$ cat config.mk
export PLATFORM = ihp-sg13g2
export DESIGN_NAME = core_mem_wb
export DESIGN_NICKNAME = d
export VERILOG_FILES = /design/src/rtl/core_mem_wb_pkg.sv /design/src/rtl/core_mem_wb_timeout.sv /design/src/rtl/core_mem_wb.sv
export SDC_FILE = /design/constraint.sdc
export NUM_CORES = 1
export LEC_CHECK = 0
export ABC_AREA = 1
export BUFFER_PORTS_ARGS = -buffer_cell sg13g2_buf_2
export CAP_MARGIN = 25
export CORE_ASPECT_RATIO = 1.4
export CORE_MARGIN = 24
export CORE_UTILIZATION = 54
export DETAILED_ROUTE_END_ITERATION = 10
export PLACE_DENSITY_LB_ADDON = 0.05
export SETUP_SLACK_MARGIN = 0.1
export SLEW_MARGIN = 0
export SYNTH_ARGS = -nofsm -noshare
export SYNTH_HDL_FRONTEND = slang
export SYNTH_HIERARCHICAL = 1
export SYNTH_SLANG_ARGS = --single-unit
$ cat constraint.sdc
create_clock -name clk -period 1.94 [get_ports clk]
set_input_delay 0.388 -clock clk [delete_from_list [all_inputs] [get_ports clk]]
set_output_delay 0.388 -clock clk [all_outputs]
set_load 0.02 [all_outputs]
$ cat src/rtl/core_mem_wb_pkg.sv
// Shared core definitions: datapath widths, opcode constants, stage state
// encodings and the writing-set predicate used by decode and writeback.
package core_mem_wb_pkg;

   localparam int REG_SIZE      = 16;
   localparam int REG_PTR_SIZE  = 4;
   localparam int INSN_OPC_SIZE = 4;

   // Range helpers for the widths above (most significant bit index)
   localparam int REG_SIZE_RANGE      = REG_SIZE - 1;
   localparam int REG_PTR_SIZE_RANGE  = REG_PTR_SIZE - 1;
   localparam int INSN_OPC_SIZE_RANGE = INSN_OPC_SIZE - 1;

   typedef logic [INSN_OPC_SIZE_RANGE:0] opc_t;

   localparam opc_t OPC_NOP       = 4'd0;
   localparam opc_t OPC_ADD       = 4'd1;
   localparam opc_t OPC_SUB       = 4'd2;
   localparam opc_t OPC_MUL       = 4'd3;
   localparam opc_t OPC_DIV       = 4'd4;
   localparam opc_t OPC_CMPGE     = 4'd5;
   localparam opc_t OPC_RSHIFT    = 4'd6;
   localparam opc_t OPC_LSHIFT    = 4'd7;
   localparam opc_t OPC_AND       = 4'd8;
   localparam opc_t OPC_OR        = 4'd9;
   localparam opc_t OPC_XOR       = 4'd10;
   localparam opc_t OPC_SET_CONST = 4'd11;
   localparam opc_t OPC_LD        = 4'd12;
   localparam opc_t OPC_ST        = 4'd13;
   localparam opc_t OPC_BR        = 4'd14;
   localparam opc_t OPC_HALT      = 4'd15;

   typedef enum logic {
      S_IDLE = 1'b0,
      S_MEM  = 1'b1
   } state_t;

   // True for every opcode that ends in a register-file write
   function automatic logic is_writing_op(input opc_t opc);
      case (opc)
         OPC_ADD, OPC_SUB, OPC_MUL, OPC_DIV, OPC_CMPGE, OPC_RSHIFT,
         OPC_LSHIFT, OPC_AND, OPC_OR, OPC_XOR, OPC_SET_CONST, OPC_LD:
            is_writing_op = 1'b1;
         default:
            is_writing_op = 1'b0;
      endcase
   endfunction

   // True for opcodes that go through the data-memory handshake
   function automatic logic is_mem_op(input opc_t opc);
      is_mem_op = (opc == OPC_LD) || (opc == OPC_ST);
   endfunction

endpackage

$ cat src/rtl/core_mem_wb_timeout.sv
// Cycle counter for an outstanding memory access: cleared by start, counts
// while run is high, and flags expire in the last allowed waiting cycle.
module core_mem_wb_timeout
   import core_mem_wb_pkg::*;
#(
   parameter int TIMEOUT_CYCLES = 255
) (
   input  logic clk,
   input  logic reset,
   input  logic start,
   input  logic run,
   output logic expire
);

   localparam int CLOG_W = $clog2(TIMEOUT_CYCLES + 1);
   localparam int CNT_W  = (CLOG_W > 8) ? CLOG_W : 8;
   localparam logic [CNT_W-1:0] LAST = CNT_W'(TIMEOUT_CYCLES - 1);

   logic [CNT_W-1:0] cnt_p1;

   // Clear on entry to the wait, then count each waiting cycle
   always_ff @(posedge clk) begin
      if (reset || start) begin
         cnt_p1 <= '0;
      end else if (run) begin
         cnt_p1 <= cnt_p1 + 1'b1;
      end
   end

   assign expire = run && (cnt_p1 == LAST);

endmodule

$ cat src/rtl/core_mem_wb.sv
// Memory/writeback stage: registers ALU results, runs LD/ST through the
// req/ack data-memory handshake and drives the register-file write port.
// Optional feature macro: CORE_MEM_TIMEOUT_EN (abort stalled accesses).
module core_mem_wb
   import core_mem_wb_pkg::*;
#(
   parameter int MEM_ADDR_SIZE  = 8,
   parameter int TIMEOUT_CYCLES = 255
) (
   input  logic                        clk,
   input  logic                        reset,
   input  logic                        X_valid,
   output logic                        X_ready,
   input  logic [INSN_OPC_SIZE_RANGE:0] X_insn_opc,
   input  logic [REG_SIZE_RANGE:0]     X_result_ALU,
   input  logic [REG_SIZE_RANGE:0]     X_st_data,
   input  logic [REG_PTR_SIZE_RANGE:0] X_dst_ptr,
   output logic                        mem_req,
   output logic                        mem_we,
   output logic [MEM_ADDR_SIZE-1:0]    mem_addr,
   output logic [REG_SIZE_RANGE:0]     mem_wdata,
   input  logic                        mem_ack,
   input  logic [REG_SIZE_RANGE:0]     mem_rdata,
   output logic                        W_we,
   output logic [REG_PTR_SIZE_RANGE:0] W_dst_ptr,
   output logic [REG_SIZE_RANGE:0]     W_data,
   output logic                        mem_err
);

   state_t                        state;
   logic                          accept;
   logic                          mem_accept;
   logic                          timeout_hit;
   logic [REG_PTR_SIZE_RANGE:0]   ld_dst_p1;

   assign X_ready    = (state == S_IDLE) && !reset;
   assign accept     = X_valid && X_ready;
   assign mem_accept = accept && is_mem_op(X_insn_opc);

   // Destination of an in-flight load, captured when the access is accepted
   always_ff @(posedge clk) begin
      if (mem_accept) begin
         ld_dst_p1 <= X_dst_ptr;
      end
   end

`ifdef CORE_MEM_TIMEOUT_EN
   core_mem_wb_timeout #(
      .TIMEOUT_CYCLES (TIMEOUT_CYCLES)
   ) u_timeout (
      .clk    (clk),
      .reset  (reset),
      .start  (mem_accept),
      .run    (state == S_MEM),
      .expire (timeout_hit)
   );

   // Sticky error: an access was abandoned for lack of an acknowledge
   always_ff @(posedge clk) begin
      if (reset) begin
         mem_err <= 1'b0;
      end else if ((state == S_MEM) && !mem_ack && timeout_hit) begin
         mem_err <= 1'b1;
      end
   end
`else
   localparam int unused_timeout_cycles = TIMEOUT_CYCLES;

   assign timeout_hit = 1'b0;
   assign mem_err     = 1'b0;
`endif

   // Stage FSM with registered memory-request and writeback outputs
   always_ff @(posedge clk) begin
      if (reset) begin
         state     <= S_IDLE;
         mem_req   <= 1'b0;
         mem_we    <= 1'b0;
         mem_addr  <= '0;
         mem_wdata <= '0;
         W_we      <= 1'b0;
         W_dst_ptr <= '0;
         W_data    <= '0;
      end else begin
         W_we <= 1'b0;
         case (state)
            S_IDLE: begin
               if (accept) begin
                  if (is_mem_op(X_insn_opc)) begin
                     mem_req   <= 1'b1;
                     mem_we    <= (X_insn_opc == OPC_ST);
                     mem_addr  <= X_result_ALU[MEM_ADDR_SIZE-1:0];
                     mem_wdata <= X_st_data;
                     state     <= S_MEM;
                  end else if (is_writing_op(X_insn_opc)) begin
                     W_we      <= 1'b1;
                     W_data    <= X_result_ALU;
                     W_dst_ptr <= X_dst_ptr;
                  end
               end
            end
            S_MEM: begin
               if (mem_ack) begin
                  mem_req <= 1'b0;
                  state   <= S_IDLE;
                  if (!mem_we) begin
                     W_we      <= 1'b1;
                     W_data    <= mem_rdata;
                     W_dst_ptr <= ld_dst_p1;
                  end
               end else if (timeout_hit) begin
                  mem_req <= 1'b0;
                  state   <= S_IDLE;
               end
            end
            default: begin
               state   <= S_IDLE;
               mem_req <= 1'b0;
            end
         endcase
      end
   end

endmodule

# Word-level counts from Yosys, hierarchy flattened
# Memory sizes are Yosys's and may differ from the RTL's.
# Index checks and enable logic that the tools add are counted.
# op_classes
n_eq_ne	8
muxes	30
n_reduce_logical	8
bitwise_logic	1
# ops
cell	n
16-bit 2-to-1 mux	5
16-bit one-hot mux with 2 select lines	1
4-bit 2-to-1 mux	5
1-bit 2-to-1 mux	15
4-bit equality test (second input constant)	2
2-bit inequality test (second input constant)	4
4-bit one-hot mux with 2 select lines	1
1-bit one-hot mux with 2 select lines	3
3-bit AND reduction	2
5-bit AND reduction	1
2-bit by 1-bit inequality test with 1-bit output (second input constant)	2
1-bit logical AND	3
1-bit zero test	1
1-bit logical OR	1
1-bit inverter	1
# word_totals
word_cells	57
inputBits	60
mem_bits_ro	16
mem_count	1
output_inout_bits	49
regBits	52
# memory_table
memory	depth	word_bits	read_ports	rd_clocked_by_memory_dff	write_ports	line	rtl
(no name shown)	16	1	1	0	0	core_mem_wb_pkg.sv:40	case (opc)

# Longest topological paths before layout
# Gate-level depths: netlist of run 1.
# logic_depth
word_depth	10
depth_mapped	10
depth_no_buf	8

# Least setup slack after synthesis of run 1
# OpenSTA, ideal clock, no wires.
# synth_path
kind	input -> register
startpoint	input reset
endpoint	register W_dst_ptr[2]
n_path_buf	1
setup_ps	121
stages	9
required_ps	1819
t_arrival_ps	991
slack_ps	828
cell_sequence	nor2_2 nand2_2 nor2b_2 nand2_1 nand2_2 nand2_2 buf_4 nand2b_1 nor2b_1
# synth_between
elab_chain_len	5
# synth_rtl
element	line	rtl
start, declared	core_mem_wb.sv:11	input logic reset,
1-bit zero test	core_mem_wb.sv:36	assign X_ready = (state == S_IDLE) && !reset;
1-bit logical AND	core_mem_wb.sv:36	
1-bit logical AND	core_mem_wb.sv:37	assign accept = X_valid && X_ready;
2-bit inequality test (no line)	n/a	
5-bit AND reduction (no line)	n/a	
end signal, assigned	core_mem_wb.sv:98	W_dst_ptr <= X_dst_ptr;
end signal, assigned	core_mem_wb.sv:109	W_dst_ptr <= ld_dst_p1;
end, declared	core_mem_wb.sv:25	output logic [REG_PTR_SIZE_RANGE:0] W_dst_ptr,
# Several ways; a longest one is shown, not always the timed one.
# A chain may end at the register's enable or synchronous reset.

# Worst setup path after layout of run 1
# layout_path
startpoint	register state
endpoint	register W_data[13]
# layout_between
elab_chain_len	5
elab_cells_between_ends	10
classes_between	eq/ne (5); mux (1); bitwise (1); reduce/logical (3)
# layout_rtl
element	line	rtl
start, declared	core_mem_wb.sv:30	state_t state;
start signal, assigned	core_mem_wb.sv:76	state <= S_IDLE;
start signal, assigned	core_mem_wb.sv:94	state <= S_MEM;
start signal, assigned	core_mem_wb.sv:105	state <= S_IDLE;
1-bit inverter (no line)	n/a	
1-bit logical AND	core_mem_wb.sv:36	
1-bit logical AND	core_mem_wb.sv:37	
2-bit inequality test (no line)	n/a	
5-bit AND reduction (no line)	n/a	
end signal, assigned	core_mem_wb.sv:97	W_data <= X_result_ALU;
end signal, assigned	core_mem_wb.sv:108	W_data <= mem_rdata;
end, declared	core_mem_wb.sv:26	output logic [REG_SIZE_RANGE:0] W_data,
# Several ways; a longest one is shown, not always the timed one.

==> impl_metrics.tcl, run 1 <==
set metrics [dict create \
    dr.pass1.iters 4 \
    criticalPathCategory "register to register" \
    die-width_um 127 \
    dieArea_mm2 0.0201 \
    post_drt_wl_per_cell_um 22.3 \
    seqPwrFrac 0.701 \
    syn_avg_cell_area_um2 15.5 \
    area_growth_pct 32.4 \
    place_congestion 0.528 \
    cts_sinks 52 \
    grt_util_all_layers 0.0749 \
    worst_slew_pin_slew_ns 0.227 \
    end_kind "register" \
    grt_pass1_vias 2374 \
    synth.distinct_cells 19 \
    place_hpwl_um 9180 \
    overflow 0 \
    antenna_cells 0 \
    synth_area_leaders "dfrbpq_1 (54%), a21oi_1 (8.9%), nor2b_1 (6.9%), o21ai_1 (5.6%), nand2_1 (4.3%)" \
    synth_flop_cell "dfrbpq_1" \
    cts_hold_buffers 0 \
    switching_share 0.171 \
    taps 0 \
    finalHoldViolCount 0 \
    io_pins 109 \
    htreeDepth 3 \
    muxShareOfSynthArea 0 \
    nets 541 \
    synth_common_cells "dfrbpq_1 (52), a21oi_1 (46), nor2b_1 (36)" \
    ant_nets 0 \
    fin_skew_ns 0.00429 \
    max-vdd-ir-drop_v 0.00301 \
    core_area_mm2 0.00833 \
    p_switching_uw 375 \
    finalSetupViolCount 0 \
    synth_top_area_frac 0.542 \
    p_int_uw 1820 \
    cts_tree "done" \
    antenna_found_initial 0 \
    clkTransAtPathRegs_ns 0.05 \
    ys_ff_latch 52 \
    synth-xor-area-share 0 \
    maxSlewHeadroom 0.909 \
    worstSetupStartpointType "register" \
    synth_most_common_cell "dfrbpq_1" \
    clock_latency_ns 0.23 \
    maxCapViolations 0 \
    synth_area_mm2 0.00470 \
    rows 28 \
    synth_comb_area_leader "simple AND/OR/NAND/NOR gates" \
    vias_per_cell 4.91 \
    p_clk_frac 0.186 \
    drive_gt1_frac 0.269 \
    route.vias.total 2372 \
    wirelength_um 10800 \
    required_ns 2.06 \
    synth-compound-area-share 0.148 \
    drtIter0Drc 118 \
    maxSlewViolCount 0 \
    drc 0 \
    worstHoldPathType "register to register" \
    drv_fanout 0 \
    fmax_mhz 815 \
    post_dp_cell_area_mm2 0.00607 \
    synthSimpleGateAreaFrac 0.228 \
    root_buffer "buf_4" \
    clk_path_buf_depth 2 \
    cts_buffers 9 \
    post-route-period-util 0.633 \
    power_frac_comb 0.113 \
    fin_crit_ns 1.23 \
    power.density_mw_per_mm2 352 \
    crit_fanout 8 \
    finalSetupTns_ns 0 \
    cellLeakagePower_uw 0.171 \
    rsz0062_at_grt "no" \
    netlist_instances 303 \
    post-cts-setup-buffers 0 \
    dieHeight_um 158 \
    start_util 0.564 \
    fin_area_mm2 0.00623 \
    ys_seq_area_frac 0.542 \
    status "finished, final reports clean" \
    numPortBuffers 107 \
    cts.repair.resized 0 \
    grt_max_degree 9 \
    worstPathArrival_ns 1.35 \
    grt_pass1_wl_um 16300 \
    yosysTopAreaCell "dfrbpq_1" \
    yosysWarnings 3 \
]
## layout by cell type (no fill, tap or decap), types with 3 or more instances in the layout
master,count
nand2_1,28
buf_4,9
dfrbpq_1,52
nand2b_2,9
a21oi_1,46
tiehi,52
inv_1,35
buf_1,32
nand2_2,3
nand3_1,20
nand2b_1,13
nor2b_1,36
nor2_1,8
o21ai_1,29
buf_2,107
## area by class of cell
cell class,count,area (um^2)
multi-input combinational,195,1770
inverter,31,169
timing repair buffer,139,1200
clock buffer,9,131
sequential,52,2550
tie,53,385
clock inverter,4,21.8
fill,376,2110
## layer usage
metal,track usage,wire length [um],up-vias
Metal5,0,12,-
Metal4,0,326,2
Metal3,0.101,4060,55
Metal2,0.210,6370,1008
Metal1,-,-,1307
## power by group through the flow
stage / combinational (uW) / clock (uW) / sequential, uW
floorplan: 125 / 0 / 1580
finish: 247 / 408 / 1540
detailed placement: 246 / 0 / 1560
global placement: 242 / 0 / 1560
CTS: 247 / 423 / 1540
global route: 273 / 463 / 1540
## worst paths after layout
check / slack (ns) / cells past startpoint / endpoint / from
worst max-delay path: 0.71 / 8 / W_data[13] / state
worst min-delay path: 0.29 / 2 / mem_wdata[11] / mem_wdata[11]
worst max register to register: 0.71 / 8 / W_data[13] / state
worst min register to register: 0.29 / 2 / mem_wdata[11] / mem_wdata[11]
## sequential cells by signal, summed over array words and instances, names as in the netlist
| signal | flops |
|---|---|
| state | 1 |
| mem_wdata | 16 |
| ld_dst_p1 | 4 |
| W_dst_ptr | 4 |
| mem_req | 1 |
| mem_addr | 8 |
| mem_we | 1 |
| W_data | 16 |
| W_we | 1 |
## cell families after synthesis
group	Yosys count
other cells	2
simple gates	119
flops	52
buf+inv	54
compound gates	76
## critical path, cell delays in order (launching register included)
cell,delay (ns)
dfrbpq_1,0.27
buf_1,0.17
nand2_1,0.09
nand2_2,0.05
buf_1,0.14
buf_1,0.19
nand3_1,0.11
nand2_1,0.05
nor2b_1,0.04
## metrics by stage
stage               utilization  hold WS [ns]  worst slack [ns]  std cells  power [uW]
global route              0.747         0.288             0.576        483        2270
finish                    0.747         0.289             0.712        483        2190
floorplan                     -         0.269             0.828        354        1700
CTS                       0.747         0.290             0.698        483        2210
detailed placement        0.729         0.277             0.524        470        1800
global placement          0.729         0.274             0.573        470        1800
No activity file was read; power rests on OpenSTA's default activity.
==> run 2: changes to the inputs <==
- ABC_AREA: 1 -> 0
- CORE_UTILIZATION: 54 -> 50
- clock period: 1.94 -> 1.3 ns (I/O delays scaled with it)
==> run 2 against run 1 <==
Net effect:
- combinational power is 26% higher
- count of clock-buffer cells in the layout unchanged
- worst setup slack got worse by 0.48 ns
- sequential power grew 49%
==> impl_metrics.tcl, run 2 <==
set metrics [dict create \
    holdPathStages 2 \
    clk_path_buf_depth 2 \
    finalSetupViolCount 0 \
    worstHoldPathType "input pin to register" \
    drtIter0Drc 106 \
    cts_tree "done" \
    maxSlewViolCount 0 \
    clkTransAtPathRegs_ns 0.05 \
    slowest_delay_ns 0.23 \
    crit_fanout 8 \
    critical_path_depth 6 \
    post-route-period-util 0.821 \
    drc 0 \
    root_buffer "buf_4" \
    maxCapViolations 0 \
    crit_buf_inv 2 \
    grt_pass1_wl_um 15400 \
    synth-xor-area-share 0 \
    finalSetupTns_ns 0 \
    dr.pass1.iters 4 \
    area_growth_pct 32.2 \
    die-width_um 128 \
    power.density_mw_per_mm2 536 \
    syn_avg_cell_area_um2 17.9 \
    worstPathArrival_ns 1.17 \
    cellLeakagePower_uw 0.204 \
    post_drt_wl_per_cell_um 23.4 \
    rows 29 \
    worstSetupStartpointType "register" \
    routedLengthmetal2_um 5690 \
    crit_chain "nor2_2 -> and4_1 -> buf_1 -> buf_2 -> nand2_1 -> a21oi_1" \
    drive_gt1_frac 0.299 \
    clock_latency_ns 0.23 \
    cp_top_family "simple AND/OR/NAND/NOR gates" \
    place_hpwl_um 8390 \
    synth_top_area_frac 0.564 \
    numPortBuffers 107 \
    cts_sinks 52 \
    synth_comb_area_leader "simple AND/OR/NAND/NOR gates" \
    max-vdd-ir-drop_v 0.0103 \
    grt_pass1_vias 2411 \
    final_core_util 0.679 \
    layout_common_cells "buf_2 (116), dfrbpq_1 (52), tiehi (52), nand2_1 (51), a21oi_1 (27)" \
    vias_per_cell 5.00 \
    dieArea_mm2 0.0206 \
    fmax_mhz 937 \
    final_common_cell "buf_2" \
    dieHeight_um 160 \
    required_ns 1.40 \
    finalHoldViolCount 0 \
    ys_seq_area_frac 0.564 \
    largestRegisters "W_data x16, mem_wdata x16, mem_addr x8" \
    yosysTopAreaCell "dfrbpq_1" \
    antenna_found_initial 0 \
    antenna_cells 0 \
    nets 489 \
    final_cells 431 \
    fin_area_mm2 0.00597 \
    criticalPathCategory "register to register" \
    wl_metal4_um 65 \
    ff2ff_path_depth 6 \
    wl_metal3_um 4340 \
    cp_slowest_cell "dfrbpq_1" \
    synth_area_leaders "dfrbpq_1 (56%), nand2_1 (8.2%), a221oi_1 (6.8%), a21oi_1 (5.4%), nand2b_1 (4.2%)" \
    cts_buffers 9 \
    yosysWarnings 3 \
    synth_common_cells "dfrbpq_1 (52), nand2_1 (51), a21oi_1 (27)" \
    core_area_mm2 0.00879 \
    taps 0 \
    overflow 0 \
    status "finished, final reports clean" \
    worst_slew_pin_slew_ns 0.174 \
    ant_nets 0 \
    ys_ff_latch 52 \
    fin_skew_ns 0.00201 \
    placed_cells 415 \
    place_congestion 0.562 \
    rsz0062_at_grt "no" \
    synthSimpleGateAreaFrac 0.185 \
    synth-compound-area-share 0.162 \
    end_kind "register" \
    route.vias.total 2156 \
    grt_util_all_layers 0.0685 \
    synth.distinct_cells 21 \
    grt_max_degree 9 \
    io_pins 109 \
    wirelength_um 10100 \
    maxSlewHeadroom 0.931 \
    muxShareOfSynthArea 0.0161 \
    synth_flop_cell "dfrbpq_1" \
    drv_fanout 0 \
    cts_hold_buffers 0 \
    fin_crit_ns 1.07 \
    start_util 0.514 \
    synth_most_common_cell "dfrbpq_1" \
    synth_area_mm2 0.00451 \
    netlist_instances 252 \
    htreeDepth 3 \
    post_dp_cell_area_mm2 0.00578 \
    whs_ns 0.178 \
]
## run 2: changes by cell type after synthesis, moves of 3 or more
| cell | change |
|---|---|
| nor2_1 | -8 |
| nand3_1 | -20 |
| nand2b_2 | -9 |
| mux2_1 | +4 |
| nor2b_1 | -15 |
| nand2_1 | +23 |
| o21ai_1 | -9 |
| a21oi_1 | -19 |
| buf_4 | +3 |
| buf_8 | +5 |
| inv_1 | -29 |
| nand2b_1 | +8 |
| buf_2 | -6 |
| a221oi_1 | +20 |
## run 2: final cells by class
cell class / count / area [um^2]
inverter: 2 / 10.9
timing repair buffer: 139 / 1230
clock buffer: 9 / 131
multi-input combinational: 172 / 1640
fill: 464 / 2820
sequential: 52 / 2550
tie: 53 / 385
clock inverter: 4 / 21.8
## run 2: final timing paths
path / start / endpoint / slack (ns)
hold reg to reg: mem_wdata[7] / mem_wdata[7] / 0.30
setup / recovery: state / mem_addr[2] / 0.23
hold / removal: reset / W_data[10] / 0.18
setup reg to reg: state / mem_addr[2] / 0.23
## run 2: power by group
group	internal (uW)	switching, uW	total, uW
registers	2270	24.7	2290
clock network	265	332	597
logic	151	161	312
total	2680	518	3200
## run 2: metal layers
| layer | global-route usage | share of wire |
|---|---|---|
| Metal2 | 0.179 | 0.56 |
| Metal4 | 0 | 0.0064 |
| Metal5 | 0 | 0 |
| Metal3 | 0.103 | 0.43 |
## run 2: cell families after synthesis
group	after synthesis
AND/OR/NAND/NOR	100
AO/OA/AOI/OAI	68
flip-flops	52
buffers and inverters	26
multiplexers	4
other	2
## run 2: metrics by stage
step	setup WS, ns	power, uW
finish	0.233	3200
global route	0.115	3320
CTS	0.156	3220
detailed placement	0.0271	2630
global placement	0.0621	2630
floorplan	0.342	2490
## run 2: timing repair
action,4_1_cts,5_1_grt
gates resized for setup,0,2
setup endpoints to repair,0,18
setup buffers,0,3
## run 2: worst reg2reg max path, delay by kind of cell (launching register included)
family	cells	stage delay, ns
simple gates	3	0.36
buf+inv	2	0.28
flops	1	0.23
compound gates	1	0.08
==> run 3: changes to the inputs <==
- clock period: 1.3 -> 1.1 ns (I/O delays scaled with it)
==> run 3 against run 2 <==
Net effect:
- register-to-register slack got worse by 0.10 ns
- sequential share of layout area down 1.4 points
- global-route usage shrank 0.089 points
- via count increased by 1.3%
- non-clock buffer count up 14
- sequential power rose by 18%
==> impl_metrics.tcl, run 3 (same netlist as run 2, synthesis figures left out) <==
set metrics [dict create \
    post-route-period-util 0.917 \
    io_pins 109 \
    wl_metal3_um 4320 \
    cellLeakagePower_uw 0.192 \
    rsz0062_at_grt "yes" \
    dr.pass1.iters 7 \
    start_util 0.514 \
    grt_max_degree 9 \
    drv_fanout 0 \
    nets 503 \
    worst_slew_pin_slew_ns 0.163 \
    grt_util_all_layers 0.0676 \
    finalHoldViolCount 0 \
    max-vdd-ir-drop_v 0.00711 \
    regToRegSetupSlack_ns 0.13 \
    vias_per_cell 4.91 \
    maxSlewHeadroom 0.935 \
    post_dp_cell_area_mm2 0.00592 \
    core_area_mm2 0.00879 \
    area_growth_pct 36.8 \
    power.density_mw_per_mm2 618 \
    route.vias.total 2185 \
    layout_common_cells "buf_2 (115), tiehi (52), dfrbpq_1 (51), nand2_1 (51)" \
    finalSetupTns_ns 0 \
    worstSetupStartpointType "input pin" \
    p_int_uw 3190 \
    drtIter0Drc 99 \
    cts_buffers 9 \
    largestRegisters "W_data x16, mem_wdata x16, mem_addr x8" \
    overflow 0 \
    seqPwrFrac 0.710 \
    maxCapViolations 0 \
    worst_slack_ns 0.0911 \
    finalSetupViolCount 0 \
    routedLengthmetal2_um 5810 \
    numPortBuffers 107 \
    drive_gt1_frac 0.312 \
    worstHoldPathType "input pin to register" \
    ant_nets 0 \
    p_switching_uw 627 \
    clk_path_buf_depth 2 \
    place_hpwl_um 8510 \
    fmax_mhz 991 \
    power_frac_comb 0.103 \
    status "finished, final reports clean" \
    fillers 464 \
    dieArea_mm2 0.0206 \
    cts_tree "done" \
    worstPathArrival_ns 1.09 \
    cts_sinks 52 \
    root_buffer "buf_4" \
    wirelength_um 10300 \
    switching_share 0.164 \
    wl_metal4_um 149 \
    end_kind "register" \
    dieHeight_um 160 \
    grt_pass1_vias 2346 \
    required_ns 1.18 \
    final_common_cell "buf_2" \
    fin_crit_ns 1.01 \
    clkTransAtPathRegs_ns 0.05 \
    post_drt_wl_per_cell_um 23.1 \
    crit_fanout 5 \
    fin_area_mm2 0.00617 \
    fin_skew_ns 0.00142 \
    crit_chain "buf_2 -> or4_1 -> nand4_1 -> buf_2 -> buf_1 -> nand2_2 -> buf_1 -> a221oi_1" \
    clock_latency_ns 0.23 \
    cp_slowest_cell "or4_1" \
    finalPower_uw 3810 \
    antenna_cells 0 \
    dpl_worst_slack_ns -0.0466 \
    final_core_util 0.703 \
    antenna_found_initial 0 \
    drc 0 \
    criticalPathCategory "input pin to register" \
    taps 0 \
    place_congestion 0.554 \
    p_clk_frac 0.187 \
    maxSlewViolCount 0 \
    rows 29 \
    htreeDepth 3 \
    die-width_um 128 \
    grt_pass1_wl_um 15100 \
    slowest_delay_ns 0.21 \
]
[run 3: power by group through the flow]
stage,Combinational [uW],Sequential (uW),Clock [uW]
2_1_floorplan,168,2780,0
3_5_place_dp,383,2740,0
5_1_grt,435,2710,803
3_3_place_gp,378,2740,0
4_1_cts,386,2710,739
6_report,394,2710,713
[run 3: layer usage]
metal   up-vias  track usage  share of wire
Metal5        -            0              0
Metal4        0            0          0.014
Metal3       26        0.103           0.42
Metal2      923        0.174           0.57
Metal1     1236            -              -
[run 3: timing repair]
action	CTS	global route
endpoints found under the setup margin	40	42
gates resized for setup	3	6
setup buffers	2	7
pin swaps	1	5
hold buffers	0	0
[run 3: worst max-delay path, delay by kind of cell]
family	cells	cell delay (ns)
AO/OA/AOI/OAI	1	0.15
buffers and inverters	4	0.33
AND/OR/NAND/NOR	3	0.37
[run 3: path summary, 6_finish.rpt]
kind	endpoint	cells past startpoint	startpoint
worst max-delay path	W_data[10]	8	X_insn_opc[2]
worst min-delay path	mem_wdata[5]	3	X_st_data[5]
worst max register to register	W_data[10]	7	state
worst min register to register	mem_wdata[11]	2	mem_wdata[11]
[run 3: final cells by class]
type                       count  area [um^2]  area share
clock buffer                   9          131      0.0212
clock inverter                 4         21.8     0.00353
inverter                       2         12.7     0.00206
multi-input combinational    172         1640       0.266
sequential                    52         2550       0.413
tie                           53          385      0.0623
timing repair buffer         153         1440       0.232
[run 3: metrics by stage]
step	hold WS [ns]	std cells
final	0.158	445
after global routing	0.129	445
after CTS	0.147	438
after detailed placement	0.292	423
after global placement	0.285	423
after floorplan	0.297	303
